This design was run with modified .lib files in place of the original ASAP7 PDK's. Gate delays, capacitances and power were changed (see the excerpt below), so these are not the results of the original ASAP7. The PDK's .lef, .gds and wire RC files are unchanged.

`src/rtl/cla_pkg.sv`:
```
// Shared widths and the stage-1 register layout for the pipelined CLA subtractor.
package cla_pkg;
   localparam int CLA_W   = 8;
   localparam int CLA_GRP = 4;

   // Lower-nibble result plus the upper-nibble operands still waiting for stage 2
   typedef struct packed {
      logic [CLA_GRP-1:0] lo_diff;
      logic               c4;
      logic [CLA_GRP-1:0] a_hi;
      logic [CLA_GRP-1:0] nb_hi;
   } s1_t;
endpackage

```
`src/rtl/borrow_lookahead_4.sv`:
```
// 4-bit carry-lookahead group: every carry is a flat sum of products, no ripple.
module borrow_lookahead_4
   import cla_pkg::*;
(
   input  logic [CLA_GRP-1:0] p,
   input  logic [CLA_GRP-1:0] g,
   input  logic               cin,
   output logic [CLA_GRP:1]   c
);

   always_comb begin
      c[1] = g[0] | (p[0] & cin);
      c[2] = g[1] | (p[1] & g[0]) | (p[1] & p[0] & cin);
      c[3] = g[2] | (p[2] & g[1]) | (p[2] & p[1] & g[0]) | (p[2] & p[1] & p[0] & cin);
      c[4] = g[3] | (p[3] & g[2]) | (p[3] & p[2] & g[1]) | (p[3] & p[2] & p[1] & g[0])
           | (p[3] & p[2] & p[1] & p[0] & cin);
   end

endmodule

```
`src/rtl/cla_sub_pipe.sv`:
```
// Two-stage pipelined 8-bit subtractor (a - b - bin) built from lookahead groups.
// Define CLA_SUB_OVF_EN to add the signed-overflow output ovf.
module cla_sub_pipe
   import cla_pkg::*;
(
   input  logic             clk,
   input  logic             rst,
   input  logic [CLA_W-1:0] a,
   input  logic [CLA_W-1:0] b,
   input  logic             bin,
   input  logic             in_valid,
   output logic             in_ready,
   output logic [CLA_W-1:0] diff,
   output logic             bout,
`ifdef CLA_SUB_OVF_EN
   output logic             ovf,
`endif
   output logic             out_valid,
   input  logic             out_ready
);

   logic [CLA_W-1:0]   nb;
   logic [CLA_GRP-1:0] g_lo, p_lo, g_hi, p_hi, hi_diff;
   logic [CLA_GRP:1]   c_lo, c_hi;
   logic               c0;
   s1_t                s1_d, s1_q;
   logic               s1_valid, s2_valid;
   logic               s1_adv, s2_adv;

   assign s2_adv    = !s2_valid | out_ready;
   assign s1_adv    = !s1_valid | s2_adv;
   assign in_ready  = s1_adv;
   assign out_valid = s2_valid;

   // Subtraction as a + ~b + ~bin; the final carry is the inverted borrow
   assign nb   = ~b;
   assign c0   = ~bin;
   assign g_lo = a[CLA_GRP-1:0] & nb[CLA_GRP-1:0];
   assign p_lo = a[CLA_GRP-1:0] ^ nb[CLA_GRP-1:0];

   borrow_lookahead_4 u_lo (
      .p   (p_lo),
      .g   (g_lo),
      .cin (c0),
      .c   (c_lo)
   );

   always_comb begin
      s1_d         = '0;
      s1_d.lo_diff = p_lo ^ {c_lo[3:1], c0};
      s1_d.c4      = c_lo[4];
      s1_d.a_hi    = a[CLA_W-1:CLA_GRP];
      s1_d.nb_hi   = nb[CLA_W-1:CLA_GRP];
   end

   assign g_hi = s1_q.a_hi & s1_q.nb_hi;
   assign p_hi = s1_q.a_hi ^ s1_q.nb_hi;

   borrow_lookahead_4 u_hi (
      .p   (p_hi),
      .g   (g_hi),
      .cin (s1_q.c4),
      .c   (c_hi)
   );

   assign hi_diff = p_hi ^ {c_hi[3:1], s1_q.c4};

   always_ff @(posedge clk or posedge rst) begin
      if (rst) begin
         s1_valid <= 1'b0;
         s1_q     <= '0;
      end else if (s1_adv) begin
         s1_valid <= in_valid;
         if (in_valid)
            s1_q <= s1_d;
      end
   end

   // Result registers only change when stage 2 advances, so a stalled result holds
   always_ff @(posedge clk or posedge rst) begin
      if (rst) begin
         s2_valid <= 1'b0;
         diff     <= '0;
         bout     <= 1'b0;
`ifdef CLA_SUB_OVF_EN
         ovf      <= 1'b0;
`endif
      end else if (s2_adv) begin
         s2_valid <= s1_valid;
         if (s1_valid) begin
            diff <= {hi_diff, s1_q.lo_diff};
            bout <= ~c_hi[4];
`ifdef CLA_SUB_OVF_EN
            ovf  <= c_hi[3] ^ c_hi[4];
`endif
         end
      end
   end

endmodule

```
`config.mk`:
```
export PLATFORM = asap7
export DESIGN_NAME = cla_sub_pipe
export DESIGN_NICKNAME = d
export VERILOG_FILES = /design/src/rtl/cla_pkg.sv /design/src/rtl/borrow_lookahead_4.sv /design/src/rtl/cla_sub_pipe.sv
export SDC_FILE = /design/constraint.sdc
export NUM_CORES = 1
export LEC_CHECK = 0
export ABC_AREA = 1
export BC_NLDM_LIB_FILES = /design/modified/asap7sc7p5t_AO_RVT_FF_nldm_211120.lib /design/modified/asap7sc7p5t_INVBUF_RVT_FF_nldm_220122.lib /design/modified/asap7sc7p5t_OA_RVT_FF_nldm_211120.lib /design/modified/asap7sc7p5t_SIMPLE_RVT_FF_nldm_211120.lib /design/modified/asap7sc7p5t_SEQ_RVT_FF_nldm_220123.lib
export BUFFER_PORTS_ARGS = -buffer_cell BUFx2_ASAP7_75t_R
export CORE_ASPECT_RATIO = 0.8
export CORE_MARGIN = 2
export CORE_UTILIZATION = 56
export CORNER = BC
export DETAILED_ROUTE_END_ITERATION = 8
export HOLD_SLACK_MARGIN = 3.0
export PLACE_DENSITY = 0.86
export SLEW_MARGIN = 40
export SYNTH_ARGS = -nofsm -noshare
export SYNTH_HDL_FRONTEND = slang
export SYNTH_SLANG_ARGS = --single-unit
```
`constraint.sdc`:
```
# times in ps, capacitances in fF
create_clock -name clk -period 620 [get_ports clk]
set_clock_uncertainty 5 [all_clocks]
set_input_delay 155 -clock clk [delete_from_list [all_inputs] [get_ports clk]]
set_output_delay 155 -clock clk [all_outputs]
set_load 2 [all_outputs]
```
`asap7_excerpts/config.mk`:
```
# From asap7/config.mk (excerpt)
# A value set with ?= is a default, which the design's own settings replace.
export DONT_USE_CELLS          = *x1p*_ASAP7* *xp*_ASAP7*
export DONT_USE_CELLS          += SDF* ICG*
export IO_PLACER_H             ?= M4
export IO_PLACER_V             ?= M5
export MIN_ROUTING_LAYER       ?= M2
export MIN_CLK_ROUTING_LAYER   ?= M4
export MAX_ROUTING_LAYER       ?= M7
```
`asap7_excerpts/tech.lef`:
```
# From asap7/lef/asap7_tech_1x_201209.lef (excerpt)
LAYER M1
  TYPE ROUTING ;
  DIRECTION VERTICAL ;
  PITCH 0.036 ;
  WIDTH 0.018 ;
END M1
LAYER M2
  TYPE ROUTING ;
  DIRECTION HORIZONTAL ;
  WIDTH 0.018 ;
  PITCH 0.045 0.036 ;
END M2
LAYER M3
  TYPE ROUTING ;
  DIRECTION VERTICAL ;
  PITCH 0.036 ;
  WIDTH 0.018 ;
END M3
LAYER M4
  TYPE ROUTING ;
  DIRECTION HORIZONTAL ;
  PITCH 0.048 ;
  WIDTH 0.024 ;
END M4
LAYER M5
  TYPE ROUTING ;
  DIRECTION VERTICAL ;
  PITCH 0.048 ;
  WIDTH 0.024 ;
END M5
LAYER M6
  TYPE ROUTING ;
  DIRECTION HORIZONTAL ;
  PITCH 0.064 ;
  WIDTH 0.032 ;
END M6
LAYER M7
  TYPE ROUTING ;
  DIRECTION VERTICAL ;
  PITCH 0.064 ;
  WIDTH 0.032 ;
  TYPE ROUTING ;
  DIRECTION VERTICAL ;
END M7
# From asap7/lef/asap7sc7p5t_28_R_1x_220121a.lef (excerpt)
SITE asap7sc7p5t
  CLASS CORE ;
  SIZE 0.054 BY 0.270 ;
END asap7sc7p5t
```
`asap7_excerpts/setRC.tcl`:
```
# From asap7/setRC.tcl (excerpt)
# Resistance in kohm and capacitance in fF, per um of wire. Final timing uses extracted values instead.
set_layer_rc -layer M2 -resistance 4.62311E-02 -capacitance 1.84542E-01
set_layer_rc -layer M3 -resistance 3.63251E-02 -capacitance 1.53955E-01
set_layer_rc -layer M4 -resistance 2.03083E-02 -capacitance 1.89434E-01
set_layer_rc -layer M5 -resistance 1.93005E-02 -capacitance 1.71593E-01
set_layer_rc -layer M6 -resistance 1.18619E-02 -capacitance 1.76146E-01
set_layer_rc -layer M7 -resistance 1.25311E-02 -capacitance 1.47030E-01
set_wire_rc -signal -resistance 3.23151E-02 -capacitance 1.73323E-01
set_wire_rc -clock -resistance 5.13971E-02 -capacitance 1.44549E-01
```
`asap7_excerpts/modified/cells.lib`:
```
/* Modified .lib (not the original ASAP7 values) */
/* An excerpt, not the whole library; the values are the modified ones that the flow read. Cells:
   for some kinds of gate, the type with the most total area after synthesis of run 1. Some cells of
   the worst setup path after layout of run 1 are included. Delay tables are given for some arcs of
   that path, cut to the rows and columns near its slews and loads. The other tables are samples,
   cut to their first index points. Units and nominal conditions, the same in each file, are given
   once. Other cells, attributes and tables are omitted. */
/* /design/modified/asap7sc7p5t_AO_RVT_FF_nldm_211120.lib (modified) */
library (asap7sc7p5t_AO_RVT_FF_nldm_211120) {
  delay_model : table_lookup;
  capacitive_load_unit (1,ff);
  leakage_power_unit : "1pW";
  time_unit : "1ps";
  voltage_unit : "1V";
  input_threshold_pct_fall : 50;
  input_threshold_pct_rise : 50;
  nom_voltage : 0.77;
  output_threshold_pct_fall : 50;
  output_threshold_pct_rise : 50;
  slew_lower_threshold_pct_fall : 10;
  slew_lower_threshold_pct_rise : 10;
  slew_upper_threshold_pct_fall : 90;
  slew_upper_threshold_pct_rise : 90;
  lu_table_template (delay_template_7x7_x1) {
    variable_1 : input_net_transition;
    variable_2 : total_output_net_capacitance;
  }
  cell (AO21x1_ASAP7_75t_R) {
    area : 0.08748;
    leakage_power () {
      value : 45.1083;
    }
    pin (Y) {
      direction : output;
      function : "(A1 * A2) + (B)";
      max_capacitance : 46.08;
      timing () {
        related_pin : "A1";
        timing_sense : positive_unate;
        timing_type : combinational;
        cell_rise (delay_template_7x7_x1) {
          index_1 ("5, 10");
          index_2 ("0.72, 1.44, 2.88");
          values ( \
            "20.6732, 24.487, 31.3181", \
            "22.1453, 25.9652, 32.7872" \
          );
        }
      }
    }
    pin (A1) {
      direction : input;
      capacitance : 0.514607;
    }
    pin (A2) {
      direction : input;
      capacitance : 0.526364;
    }
    pin (B) {
      direction : input;
      capacitance : 0.526604;
    }
  }
}
/* /design/modified/asap7sc7p5t_INVBUF_RVT_FF_nldm_220122.lib (modified) */
library (asap7sc7p5t_INVBUF_RVT_FF_nldm_211120) {
  lu_table_template (delay_template_7x7_x1) {
    variable_1 : input_net_transition;
    variable_2 : total_output_net_capacitance;
  }
  power_lut_template (power_template_7x7_x1) {
    variable_1 : input_transition_time;
    variable_2 : total_output_net_capacitance;
  }
  cell (BUFx2_ASAP7_75t_R) {
    area : 0.0729;
    pin (Y) {
      direction : output;
      function : "A";
      max_capacitance : 92.16;
      timing () {
        related_pin : "A";
        timing_sense : positive_unate;
        timing_type : combinational;
        cell_rise (delay_template_7x7_x1) {
          index_1 ("5, 10, 20, 40");
          index_2 ("1.44, 2.88, 5.76");
          values ( \
            "20.2761, 23.9304, 30.4101", \
            "22.7125, 26.3574, 32.8411", \
            "27.0302, 30.6523, 37.1196", \
            "32.892, 36.6307, 43.1193" \
          );
        }
      }
    }
    pin (A) {
      direction : input;
      capacitance : 0.623205;
    }
  }
  cell (BUFx6f_ASAP7_75t_R) {
    area : 0.1458;
    leakage_power () {
      value : 180.042;
    }
    pin (Y) {
      direction : output;
      function : "A";
      max_capacitance : 184.32;
    }
    pin (A) {
      direction : input;
      capacitance : 1.43981;
    }
  }
  cell (INVx1_ASAP7_75t_R) {
    area : 0.04374;
    leakage_power () {
      value : 21.2005;
    }
    pin (Y) {
      direction : output;
      function : "!A";
      max_capacitance : 46.08;
      timing () {
        related_pin : "A";
        timing_sense : negative_unate;
        timing_type : combinational;
        cell_rise (delay_template_7x7_x1) {
          index_1 ("10, 20");
          index_2 ("0.72, 1.44, 2.88");
          values ( \
            "7.34051, 9.73738, 13.9729", \
            "9.64184, 12.8256, 17.8425" \
          );
        }
      }
      internal_power () {
        related_pin : "A";
        rise_power (power_template_7x7_x1) {
          index_1 ("5, 10, 20");
          index_2 ("0.72, 1.44, 2.88");
          values ( \
            "0.170164, 0.175253, 0.179429", \
            "0.163839, 0.166902, 0.170002", \
            "0.166048, 0.167245, 0.168244" \
          );
        }
      }
    }
    pin (A) {
      direction : input;
      capacitance : 0.875156;
    }
  }
}
/* /design/modified/asap7sc7p5t_OA_RVT_FF_nldm_211120.lib (modified) */
library (asap7sc7p5t_OA_RVT_FF_nldm_211120) {
  lu_table_template (delay_template_7x7_x1) {
    variable_1 : input_net_transition;
    variable_2 : total_output_net_capacitance;
  }
  cell (OAI21x1_ASAP7_75t_R) {
    area : 0.11664;
    leakage_power () {
      value : 61.355;
    }
    pin (Y) {
      direction : output;
      function : "(!A1 * !A2) + (!B)";
      max_capacitance : 46.08;
      timing () {
        related_pin : "A1";
        timing_sense : negative_unate;
        timing_type : combinational;
        cell_rise (delay_template_7x7_x1) {
          index_1 ("5, 10");
          index_2 ("0.72, 1.44, 2.88");
          values ( \
            "9.91133, 12.4021, 17.2211", \
            "11.8684, 14.32, 19.1538" \
          );
        }
      }
    }
    pin (A1) {
      direction : input;
      capacitance : 1.51184;
    }
    pin (A2) {
      direction : input;
      capacitance : 1.31628;
    }
    pin (B) {
      direction : input;
      capacitance : 1.68225;
    }
  }
}
/* /design/modified/asap7sc7p5t_SIMPLE_RVT_FF_nldm_211120.lib (modified) */
library (asap7sc7p5t_SIMPLE_RVT_FF_nldm_250407) {
  lu_table_template (delay_template_7x7) {
    variable_1 : input_net_transition;
    variable_2 : total_output_net_capacitance;
  }
  power_lut_template (power_template_7x7) {
    variable_1 : input_transition_time;
    variable_2 : total_output_net_capacitance;
  }
  cell (AND2x2_ASAP7_75t_R) {
    area : 0.08748;
    cell_leakage_power : 63.0588;
    leakage_power () {
      value : 63.0588;
    }
    pin (Y) {
      direction : output;
      function : "(A * B)";
      max_capacitance : 92.16;
      timing () {
        related_pin : "A";
        timing_sense : positive_unate;
        timing_type : combinational;
        cell_fall (delay_template_7x7) {
          index_1 ("20, 40");
          index_2 ("1.44, 2.88");
          values ( \
            "32.1014, 35.7584", \
            "40.6322, 44.4505" \
          );
        }
      }
    }
    pin (A) {
      direction : input;
      capacitance : 0.695598;
    }
    pin (B) {
      direction : input;
      capacitance : 0.709724;
    }
  }
  cell (FAx1_ASAP7_75t_R) {
    area : 0.20412;
    cell_leakage_power : 91.6209;
    leakage_power () {
      value : 91.6209;
    }
    pin (CON) {
      direction : output;
      function : "(!A * !B) + (!A * !CI) + (!B * !CI)";
      max_capacitance : 46.08;
      timing () {
        related_pin : "A";
        timing_sense : negative_unate;
        timing_type : combinational;
        cell_rise (delay_template_7x7) {
          index_1 ("5, 10, 20");
          index_2 ("0.72, 1.44");
          values ( \
            "14.1866, 18.0043", \
            "15.5544, 19.3849", \
            "18.0566, 21.8869" \
          );
        }
      }
    }
    pin (SN) {
      direction : output;
      function : "(A * B * !CI) + (A * !B * CI) + (!A * B * CI) + (!A * !B * !CI)";
      max_capacitance : 46.08;
    }
    pin (A) {
      direction : input;
      capacitance : 1.73679;
    }
    pin (B) {
      direction : input;
      capacitance : 1.90568;
    }
    pin (CI) {
      direction : input;
      capacitance : 1.4036;
    }
  }
  cell (NAND2x1_ASAP7_75t_R) {
    area : 0.08748;
    cell_leakage_power : 69.3717;
    leakage_power () {
      value : 69.3717;
    }
    pin (Y) {
      direction : output;
      function : "(!A) + (!B)";
      max_capacitance : 46.08;
      timing () {
        related_pin : "A";
        timing_sense : negative_unate;
        timing_type : combinational;
        cell_rise (delay_template_7x7) {
          index_1 ("5, 10, 20");
          index_2 ("0.72, 1.44");
          values ( \
            "8.60798, 10.8305", \
            "10.4273, 12.6631", \
            "13.6467, 16.3069" \
          );
        }
      }
    }
    pin (A) {
      direction : input;
      capacitance : 1.32715;
    }
    pin (B) {
      direction : input;
      capacitance : 1.32908;
    }
  }
  cell (NOR2x1_ASAP7_75t_R) {
    area : 0.08748;
    cell_leakage_power : 33.4872;
    leakage_power () {
      value : 33.4872;
    }
    pin (Y) {
      direction : output;
      function : "(!A * !B)";
      max_capacitance : 46.08;
      internal_power () {
        related_pin : "B";
        rise_power (power_template_7x7) {
          index_1 ("5, 10, 20");
          index_2 ("0.72, 1.44, 2.88");
          values ( \
            "0.635227, 0.649907, 0.661714", \
            "0.618905, 0.631079, 0.647123", \
            "0.616021, 0.622198, 0.63243" \
          );
        }
      }
    }
    pin (A) {
      direction : input;
      capacitance : 0.936918;
    }
    pin (B) {
      direction : input;
      capacitance : 0.949603;
    }
  }
  cell (NOR2x2_ASAP7_75t_R) {
    area : 0.1458;
    pin (Y) {
      direction : output;
      function : "(!A * !B)";
      max_capacitance : 92.16;
      timing () {
        related_pin : "B";
        timing_sense : negative_unate;
        timing_type : combinational;
        cell_fall (delay_template_7x7) {
          index_1 ("20, 40, 80");
          index_2 ("2.88, 5.76");
          values ( \
            "17.5606, 23.9351", \
            "22.2682, 30.602", \
            "28.5654, 39.555" \
          );
        }
      }
    }
    pin (A) {
      direction : input;
      capacitance : 1.81315;
    }
    pin (B) {
      direction : input;
      capacitance : 1.91486;
    }
  }
  cell (TIEHIx1_ASAP7_75t_R) {
    area : 0.04374;
    cell_leakage_power : 0.553501;
    leakage_power () {
      value : 0.553501;
    }
    pin (H) {
      direction : output;
      function : "1";
    }
  }
  cell (XOR2x2_ASAP7_75t_R) {
    area : 0.16038;
    cell_leakage_power : 96.2092;
    leakage_power () {
      value : 96.2092;
    }
    pin (Y) {
      direction : output;
      function : "(A * !B) + (!A * B)";
      max_capacitance : 92.16;
      timing () {
        related_pin : "A";
        timing_sense : non_unate;
        timing_type : combinational;
        cell_rise (delay_template_7x7) {
          index_1 ("5, 10");
          index_2 ("1.44, 2.88, 5.76");
          values ( \
            "26.9915, 30.0124, 35.1547", \
            "28.7061, 31.7317, 36.873" \
          );
        }
      }
    }
    pin (A) {
      direction : input;
      capacitance : 0.876327;
    }
    pin (B) {
      direction : input;
      capacitance : 0.951931;
    }
  }
}
/* /design/modified/asap7sc7p5t_SEQ_RVT_FF_nldm_220123.lib (modified) */
library (asap7sc7p5t_SEQ_RVT_FF_nldm_220123) {
  lu_table_template (delay_template_7x7) {
    variable_1 : input_net_transition;
    variable_2 : total_output_net_capacitance;
  }
  power_lut_template (passive_power_template_7x1) {
    variable_1 : input_transition_time;
  }
  cell (DFFASRHQNx1_ASAP7_75t_R) {
    area : 0.37908;
    leakage_power () {
      value : 104.869;
    }
    pin (QN) {
      direction : output;
      function : "IQN";
      max_capacitance : 46.08;
      timing () {
        related_pin : "CLK";
        timing_sense : non_unate;
        timing_type : rising_edge;
        cell_rise (delay_template_7x7) {
          index_1 ("5, 10");
          index_2 ("0.72, 1.44, 2.88");
          values ( \
            "53.5687, 58.6899, 67.1428", \
            "55.7656, 60.9014, 69.3584" \
          );
        }
      }
    }
    pin (CLK) {
      direction : input;
      capacitance : 0.447805;
      internal_power () {
        when : "(!D * !RESETN * !SETN * !QN)";
        rise_power (passive_power_template_7x1) {
          index_1 ("5, 10");
          values ( \
            "0.23415, 0.230762" \
          );
        }
      }
    }
    pin (D) {
      direction : input;
      capacitance : 0.554852;
    }
    pin (RESETN) {
      direction : input;
      capacitance : 0.714589;
    }
    pin (SETN) {
      direction : input;
      capacitance : 1.03637;
    }
    ff (IQN,IQNN) {
      clear : "!SETN";
      clocked_on : "CLK";
      next_state : "!D";
      preset : "!RESETN";
    }
  }
}
```
(results with the modified .lib)
# Cells and area after synthesis of run 1, for the excerpt's cell types
[synth_cell_usage]
columns = ["lib_cell", "count", "total_area_um2"]
rows = [
  ["DFFASRHQNx1", 24, 9.098],
  ["NOR2x1", 18, 1.575],
  ["INVx1", 32, 1.400],
  ["AO21x1", 15, 1.312],
  ["NAND2x1", 15, 1.312],
  ["XOR2x2", 6, 0.962],
  ["OAI21x1", 8, 0.933],
  ["FAx1", 4, 0.816],
  ["BUFx6f", 2, 0.292],
  ["NOR2x2", 2, 0.292],
  ["AND2x2", 1, 0.087],
  ["BUFx2", 1, 0.073],
  ["TIEHIx1", 1, 0.044],
  ["other types (8)", 20, 2.799],
  ["all cells", 149, 20.995],
]

# Worst setup path after layout of run 1, arc by arc
# Loads are pin plus wire capacitance. Wire resistance can move a delay away from a plain table lookup.
[layout_launch]
kind = "in2out"
port_arrival_ps = 155.0
[layout_arcs]
columns = ["lib_cell", "arc", "edges", "wire_delay_in_ps", "input_transition_ps", "output_load_fF", "cell_delay_ps"]
rows = [
  ["BUFx2", "A -> Y", "rise -> rise", 0.1, 0.2, 3.40, 22.7],
  ["NOR2x2", "B -> Y", "rise -> fall", 0.2, 21.1, 2.91, 17.8],
  ["AND2x2", "A -> Y", "fall -> fall", 0.2, 31.2, 0.95, 35.6],
  ["INVx1", "A -> Y", "fall -> rise", 0.1, 10.8, 2.00, 11.6],
  ["BUFx2", "A -> Y", "rise -> rise", 0.2, 16.5, 2.29, 27.6],
]
[layout_path_end]
t_arrival_ps = 271.2
required_time_ps = 460.0
slack_ps = 188.8

(results with the modified .lib)
==> results by group, run 1 <==
Timing
  – Hold Violations, Final: 0
  – Final setup vio count: 0
  – Worst hold slack: around 56 ps
  – Relative max-transition margin: 0.543
  – Worst slew pin tran: between 100 and 150 ps
  – Post-Route Setup TNS: 0 ps
  – Period utilization: 0.696
  – Fmax: between 2 and 2.5 GHz
  – Final WS setup: around 190 ps
  – Max Transition Viols Final: 0
  – RSZ-0062 raised after global routing: false
  – Tmin final: 431 ps

Hold path
  – Hold Startpoint: s1_valid$_DFFE_PP0P_
  – WHS Path Cells: 1
  – Hold/Removal Path Class: reg -> reg
  – Worst hold endpoint: out_valid$_DFFE_PP0P_

Global route
  – Pin count of the biggest net entering global routing: 25
  – Total gr overflow: 0
  – First-pass GRT wire length: between 500 and 600 um
  – GRT Total Usage: 0.0431
  – Vias in the first global route: about 1.3k

Logic synthesis
  – Post-synth cell types: 21
  – Synth area leader: DFFASRHQNx1
  – Post-synth top cells: INVx1, DFFASRHQNx1, NOR2x1
  – Yosys reg bits: 24
  – Syn Std Cell Area: ~21 um^2
  – Top_reg_cell synth: DFFASRHQNx1
  – Yosys top cell area share: 0.433
  – Synth area leaders: DFFASRHQNx1, NOR2x1, INVx1
  – Synth async-reset ratio: 1.00
  – Yosys warns: 1
  – Most common cell in the netlist: INVx1
  – Synth Area per Inst: about 0.14 um^2
  – Number of standard cells after synthesis: around 150
  – Post-synthesis sequential area ratio: 0.433

Setup path
  – R2r setup slk: 323 ps
  – Worst path required time: between 400 and 500 ps
  – CP most frequent cell: BUFx2
  – CP startpoint kind: primary input
  – Worst-path maximum fanout: 4
  – Crit path DAT: between 200 and 300 ps
  – Crit path capture type: output pin
  – Crit-path cells: BUFx2 -> NOR2x2 -> AND2x2 -> INVx1 -> BUFx2
  – Slowest CP cell: AND2x2
  – R2R Path End: diff[4]$_DFFE_PP0P_
  – Kind of critical path: in -> out
  – R2R depth: 5
  – FF-to-FF Start: out_valid$_DFFE_PP0P_
  – CP max stage delay: 36 ps

Final layout
  – Post-layout net count: 230
  – Share of layout cells above drive strength 1: 0.276
  – Ant diodes: 0
  – Multi-input gate area: between 9 and 10 um^2
  – Seq. cell area: about 9.1 um^2
  – Fill count: 170
  – Synth-to-layout area growth: 19.3%

Route
  – Vias per cell: around 5.5
  – Wl on M2: ~120 um
  – Vias: approximately 1.3k
  – Final WL: roughly 350 um
  – DRT iter0 DRCs: 12
  – Post-route ant nets: 0
  – Detail Route M3 WL: 164 um
  – Residual DRC: 0
  – WL per Instance: ~1.5 um
  – Pre-antenna DRT Iters: 2
  – Detail Route M4 WL: 28 um

Die
  – Die X: between 10 and 15 um
  – Core area: 34.6 um^2
  – Initial Util: 0.606
  – Die area: about 100 um^2
  – Die height: roughly 9.5 um
  – Ports: 32
  – Site row count: 19

Clock network
  – # hold bufs at CTS: 0
  – Clock buffer depth: 2
  – Clock Tree Root: BUFx2
  – Clock latency on the worst-skew pair: ~55 ps
  – CTS Sinks: 24
  – CTS tree: built
  – Clock-pin slew on the worst setup and hold paths: about 38 ps
  – Post-CTS resize count: 0
  – Max H-tree Level: 1
  – Setup Fix Bufs, Post-CTS: 0
  – CTS buffer count: 3

Pwr
  – Leak Pwr: approximately 7.6 nW
  – Peak VDD IR: ~1.6 mV
  – Pwr dens: between 6000 and 7000 nW/um^2

Run status
  – Status: completed

Place
  – Routability cong.: about 0.50
  – Dpl hpwl: 302 um
  – Place WS: 189 ps
  – Port Buf Inserts: 31

Flow run
  – # Max-Cap Violations: 0
## state kept, by name (all words and copies together), names as in the netlist
register   count
s1_valid       1
s1_q          13
out_valid      1
diff           8
bout           1
## per-layer routing
metal,part of all wire,vias up,track usage
M3,0.47,71,0.0863
M1,-,527,-
M6,0,0,0
M7,0,-,0
M4,0.080,27,0.0210
M2,0.34,711,0.0790
M5,0.11,0,0.0257
## report_power, final
part           switching, W  total (W)  leakage [nW]  internal, W
logic             0.0000396  0.0000746          5.99    0.0000350
clock network     0.0000149  0.0000216        0.0900   0.00000663
registers         0.0000106  0.0000582          1.55    0.0000477
total             0.0000651   0.000154          7.63    0.0000893
## area by class of cell
class | count | area share
flip-flops and latches | 24 | 0.363
repair buffers | 32 | 0.0937
inverters | 32 | 0.0559
multi-input cells | 88 | 0.392
clock buffers | 3 | 0.00873
tie cells | 24 | 0.0419
well taps | 38 | 0.0442
## critical path: cells and delay by family
| kind | cells | cell delay (ps) |
|---|---|---|
| buffers and inverters | 3 | 62 |
| and+or+nand+nor | 2 | 53 |
## cell families after synthesis
kind of cell	after synthesis	synth area share
adder cells (fa/ha/maj)	7	0.0576
flip-flops	24	0.433
buffers and inverters	36	0.0965
AO/OA/AOI/OAI	33	0.163
other	1	0.00208
XOR/XNOR	10	0.0764
AND/OR/NAND/NOR	38	0.171
## through the flow
stage / total power (W) / utilization / instance area, um^2 / std cells
finish: 0.000154 / 0.723 / 25.0 / 241
global route: 0.000161 / 0.723 / 25.0 / 241
CTS: 0.000156 / 0.723 / 25.0 / 241
detailed placement: 0.000135 / 0.717 / 24.8 / 238
global placement: 0.000133 / 0.717 / 24.8 / 238
floorplan: 0.000118 / - / 22.0 / 172
## how the worst max path moves through the flow
stage,endpoint,start,cells after the start,slack [ps]
final,in_ready,out_ready,5,189
after global routing,in_ready,out_ready,5,185
after CTS,in_ready,out_ready,5,189
after detailed placement,in_ready,out_ready,5,189
after global placement,in_ready,out_ready,5,192
after floorplan,in_ready,out_ready,3,246
## cells in the final DEF (no fill, tap or decap), drive strengths merged, types with 4 or more instances in the layout
master / count
AO21: 15
XNOR2: 4
NAND2: 15
FA: 4
TIEHI: 24
BUF: 35
INV: 32
XOR2: 6
OA21: 5
DFFASRHQN: 24
OAI21: 8
NOR2: 20
(Power assumes the default switching activity.)
==> run 2, diff against run 1 <==
--- a/config.mk
+++ b/config.mk
@@ -10,11 +10,11 @@
 export BUFFER_PORTS_ARGS = -buffer_cell BUFx2_ASAP7_75t_R
 export CORE_ASPECT_RATIO = 0.8
 export CORE_MARGIN = 2
-export CORE_UTILIZATION = 56
+export CORE_UTILIZATION = 50
 export CORNER = BC
 export DETAILED_ROUTE_END_ITERATION = 8
 export HOLD_SLACK_MARGIN = 3.0
-export PLACE_DENSITY = 0.86
+export PLACE_DENSITY = 0.81
 export SLEW_MARGIN = 40
 export SYNTH_ARGS = -nofsm -noshare
 export SYNTH_HDL_FRONTEND = slang
==> constraint.sdc (replaced) <==
# times in ps, capacitances in fF
create_clock -name clk -period 380 [get_ports clk]
set_clock_uncertainty 5 [all_clocks]
set_input_delay 95 -clock clk [delete_from_list [all_inputs] [get_ports clk]]
set_output_delay 95 -clock clk [all_outputs]
set_load 2 [all_outputs]
(results with the modified .lib)
==> results by group, run 2 (same netlist as run 1, synthesis figures left out) <==
Global route
  – Pin count of the biggest net entering global routing: 25
  – Total gr overflow: 0
  – First-pass GRT wire length: roughly 590 um
  – Vias in the first global route: about 1.3k
  – GRT Total Usage: 0.0411

Setup path
  – Worst-path maximum fanout: 4
  – Kind of critical path: reg -> out
  – Crit path DAT: about 250 ps
  – FF-to-FF Start: out_valid$_DFFE_PP0P_
  – Worst path required time: 280 ps
  – Worst Setup SP: out_valid$_DFFE_PP0P_
  – Crit path capture type: output pin
  – CP startpoint kind: flip-flop

Die
  – Initial Util: 0.541
  – Ports: 32
  – Die area: 110 um^2
  – Site row count: 20
  – Core area: 38.8 um^2
  – Die height: 9.80 um
  – Die X: about 11 um

Timing
  – Max Transition Viols Final: 0
  – Tmin final: 348 ps
  – Final setup vio count: 0
  – Hold Violations, Final: 0
  – Fmax: between 2 and 3 GHz
  – RSZ-0062 raised after global routing: false
  – Relative max-transition margin: 0.543
  – Period utilization: 0.917
  – Post-Route Setup TNS: 0 ps
  – Worst slew pin tran: between 100 and 150 ps

Route
  – Detail Route M4 WL: ~32 um
  – Pre-antenna DRT Iters: 4
  – Wl on M2: around 130 um
  – Vias per cell: ~5.3
  – Post-route ant nets: 0
  – WL per Instance: about 1.4 um
  – Detail Route M3 WL: approximately 170 um
  – Residual DRC: 0
  – Vias: between 1k and 1.5k
  – Final WL: about 350 um
  – DRT iter0 DRCs: 31

Final layout
  – Max reg flops: 13
  – Synth-to-layout area growth: 20.2%
  – Non-filler cells, final: around 250
  – Fill count: between 200 and 250
  – Commonest cells after routing, fill and taps aside: BUFx2, INVx1, DFFASRHQNx1, TIEHIx1, NOR2x1
  – Design area: 25.2 um^2
  – Top reg by flops: s1_q
  – Top flop regs: s1_q: 13 flops, diff: 8 flops
  – Post-layout net count: roughly 230
  – Commonest non-fill, non-tap cell in the layout: BUFx2
  – Ant diodes: 0
  – Share of layout cells above drive strength 1: 0.278

Clock network
  – Clock buffer depth: 2
  – CTS tree: built
  – CTS buffer count: 3
  – CTS Sinks: 24
  – Setup Fix Bufs, Post-CTS: 0
  – Clock Tree Root: BUFx2
  – Post-CTS resize count: 0
  – Clock-pin slew on the worst setup and hold paths: about 42 ps
  – Clock latency on the worst-skew pair: between 50 and 60 ps
  – # hold bufs at CTS: 0
  – Max H-tree Level: 1

Pwr
  – Pwr dens: between 10000 and 15000 nW/um^2
  – Tot Pwr: around 0.00025 W
  – Peak VDD IR: 2.89 mV
  – Leak Pwr: 7.69 nW

Hold path
  – Hold/Removal Path Class: in -> reg
  – Hold Startpoint: b[5]

Place
  – Post-DP Area: between 20 and 25 um^2
  – Port Buf Inserts: 31
  – Routability cong.: a little over 0.5
  – Dpl hpwl: 294 um
  – DP Cell Count: ~240

Run status
  – Status: completed

Flow run
  – # Max-Cap Violations: 0
run 2: critical path, stage by stage, from the launching register on:
cell	delay [ps]
DFFASRHQNx1	86
NOR2x2	29
AND2x2	36
INVx1	11
BUFx2	27
run 2: area by class of cell:
type,count,area [um^2],share of cell area
well taps,40,1.17,0.0462
multi-input cells,88,9.83,0.389
clock inverters,1,0.0437,0.00173
flip-flops and latches,24,9.10,0.360
tie cells,24,1.05,0.0416
clock buffers,3,0.219,0.00867
inverters,32,1.40,0.0555
repair buffers,33,2.43,0.0965
run 2: power breakdown:
part | switching [W] | internal [W] | total [W]
Clock | 0.0000260 | 0.0000116 | 0.0000375
Sequential | 0.0000171 | 0.0000778 | 0.0000949
Combinational | 0.0000645 | 0.0000574 | 0.000122
Total | 0.000108 | 0.000147 | 0.000254
run 2: per-stage QoR:
| step | hold WS, ps | worst slack [ps] | util |
|---|---|---|---|
| 6_report | 32.3 | 31.5 | 0.651 |
| 5_1_grt | 27.9 | 19.7 | 0.651 |
| 4_1_cts | 31.0 | 29.1 | 0.651 |
| 3_5_place_dp | 57.3 | 67.9 | 0.644 |
| 3_3_place_gp | 55.9 | 70.5 | 0.644 |
| 2_1_floorplan | 53.9 | 117 | - |
run 2: path summary, 6_finish.rpt:
kind | endpoint | slack [ps] | cells past startpoint
setup / recovery | in_ready | 32 | 4
hold / removal | s1_q[1]$_DFFE_PP0P_ | 32 | 2
setup reg to reg | s1_q[8]$_DFFE_PP0P_ | 89 | 6
hold reg to reg | out_valid$_DFFE_PP0P_ | 56 | 1
max in group asynchronous | bout$_DFFE_PP0P_ | 284 | 2
min in group asynchronous | diff[1]$_DFFE_PP0P_ | 53 | 2
run 2: per-layer routing:
layer | track usage | part of all wire
M7 | 0 | 0
M6 | 0 | 0
M5 | 0.0221 | 0.066
M4 | 0.0214 | 0.092
M3 | 0.0753 | 0.48
M2 | 0.0844 | 0.36
==> run 3, diff against run 2 <==
==> constraint.sdc (replaced) <==
# times in ps, capacitances in fF
create_clock -name clk -period 380 [get_ports clk]
set_clock_uncertainty 5 [all_clocks]
set_input_delay 95 -clock clk [delete_from_list [all_inputs] [get_ports clk]]
set_output_delay 95 -clock clk [all_outputs]
set_load 0.5 [all_outputs]
(results with the modified .lib)
==> results by group, run 3 (same netlist as run 1, synthesis figures left out) <==
Pwr
  – Leak Pwr: approximately 7.7 nW
  – Pwr dens: ~9700 nW/um^2
  – Peak VDD IR: between 2 and 3 mV

Timing
  – Final setup vio count: 0
  – Tmin final: between 300 and 400 ps
  – Relative max-transition margin: 0.555
  – Period utilization: 0.900
  – Max Transition Viols Final: 0
  – Final WS setup: 38.0 ps
  – RSZ-0062 raised after global routing: false
  – Worst slew pin tran: ~140 ps
  – Fmax: a little under 3 GHz
  – Post-Route Setup TNS: 0 ps
  – Hold Violations, Final: 0

Setup path
  – FF-to-FF Start: out_valid$_DFFE_PP0P_
  – Crit path capture type: output pin
  – Kind of critical path: reg -> out
  – Crit path DAT: 242 ps
  – CP max stage delay: about 86 ps
  – Crit-path cells: NOR2x2 -> AND2x2 -> INVx1 -> BUFx2
  – Worst path bufs/invs: 2
  – Slowest CP cell: DFFASRHQNx1
  – Worst-path maximum fanout: 4
  – Top Family by Delay on Critical Path: flip-flops
  – Worst Setup SP: out_valid$_DFFE_PP0P_
  – CP startpoint kind: flip-flop
  – Worst path required time: 280 ps

Die
  – Initial Util: 0.541
  – Die area: 110 um^2
  – Die X: between 10 and 15 um
  – Core area: ~39 um^2
  – Ports: 32
  – Site row count: 20
  – Die height: between 9 and 10 um

Clock network
  – # hold bufs at CTS: 0
  – Post-CTS resize count: 0
  – Setup Fix Bufs, Post-CTS: 0
  – Clock latency on the worst-skew pair: approximately 56 ps
  – Clock-pin slew on the worst setup and hold paths: roughly 40 ps
  – Max H-tree Level: 1
  – CTS tree: built
  – Clock buffer depth: 2
  – Clock Tree Root: BUFx2
  – CTS Sinks: 24
  – CTS buffer count: 3

Global route
  – GRT Max-Usage Layer: M2
  – GR Util M4: 0.0225
  – GR M3 Demand/Resource: 0.0756
  – Pin count of the biggest net entering global routing: 25
  – GRT Total Usage: 0.0403
  – Vias in the first global route: between 1k and 1.5k
  – Total gr overflow: 0
  – M2 global-route usage: 0.0792
  – First-pass GRT wire length: 581 um

Route
  – Vias per cell: 5.30
  – Pre-antenna DRT Iters: 2
  – DRT iter0 DRCs: 28
  – WL per Instance: 1.43 um
  – Vias: approximately 1.3k
  – Final WL: ~350 um
  – Residual DRC: 0
  – Post-route ant nets: 0

Place
  – Dpl hpwl: slightly below 300 um
  – Place WS: 72.5 ps
  – Post-DP Area: ~25 um^2
  – Routability cong.: 0.518
  – Port Buf Inserts: 31

Flow run
  – # Max-Cap Violations: 0

Run status
  – Status: completed

Final layout
  – Design area: ~25 um^2
  – Seq. cell area: 9.10 um^2
  – Post-layout net count: between 200 and 250
  – Commonest non-fill, non-tap cell in the layout: BUFx2
  – Fill count: 204
  – Ant diodes: 0
  – Max reg flops: 13
  – Core Util, Final: 0.651
  – Synth-to-layout area growth: 20.3%
  – Share of layout cells above drive strength 1: 0.279
  – Top reg by flops: s1_q
  – Multi-input gate area: approximately 10 um^2
  – Top flop regs: s1_q: 13 flops, diff: 8 flops
  – Commonest cells after routing, fill and taps aside: BUFx2, INVx1, DFFASRHQNx1, TIEHIx1, NOR2x1

Hold path
  – Hold Startpoint: b[6]
  – Hold/Removal Path Class: in -> reg
run 3: cell types whose count changed in the layout (fill, tap and decap cells not counted):
cell and change:
BUFx6f +1, BUFx3 -1, INVx1 -1
run 3: area by class of cell:
cell class / instances / share of cell area
Timing Repair Buffer: 33 / 0.0987
Tap cell: 40 / 0.0462
Sequential cell: 24 / 0.360
Multi-Input combinational cell: 88 / 0.389
Clock buffer: 3 / 0.00866
Tie cell: 24 / 0.0416
Inverter: 32 / 0.0554
run 3: path summary, 6_finish.rpt:
path | end | slack, ps | cells past startpoint
max in group asynchronous | s1_q[8]$_DFFE_PP0P_ | 283 | 2
setup / recovery | in_ready | 38 | 4
min in group asynchronous | s1_valid$_DFFE_PP0P_ | 55 | 2
hold reg to reg | out_valid$_DFFE_PP0P_ | 55 | 1
hold / removal | s1_q[2]$_DFFE_PP0P_ | 36 | 2
setup reg to reg | s1_q[8]$_DFFE_PP0P_ | 104 | 6
run 3: power breakdown:
part | switching, W | total, W | internal, W
logic | 0.0000576 | 0.000115 | 0.0000572
registers | 0.0000170 | 0.0000948 | 0.0000778
clock network | 0.0000239 | 0.0000347 | 0.0000108
total | 0.0000985 | 0.000244 | 0.000146
run 3: metrics by stage:
stage / cells / total power (W) / hold WS, ps
after CTS: 244 / 0.000247 / 33.5
after floorplan: 172 / 0.000185 / 53.9
after detailed placement: 241 / 0.000212 / 57.4
final: 244 / 0.000244 / 35.9
after global routing: 244 / 0.000256 / 30.8
after global placement: 241 / 0.000210 / 56.1
run 3: metal layers:
| metal | vias to the layer above | wire length, um |
|---|---|---|
| M7 | - | 0 |
| M6 | 0 | 0 |
| M5 | 0 | 29 |
| M4 | 20 | 36 |
| M3 | 61 | 160 |
| M2 | 684 | 122 |
| M1 | 528 | - |
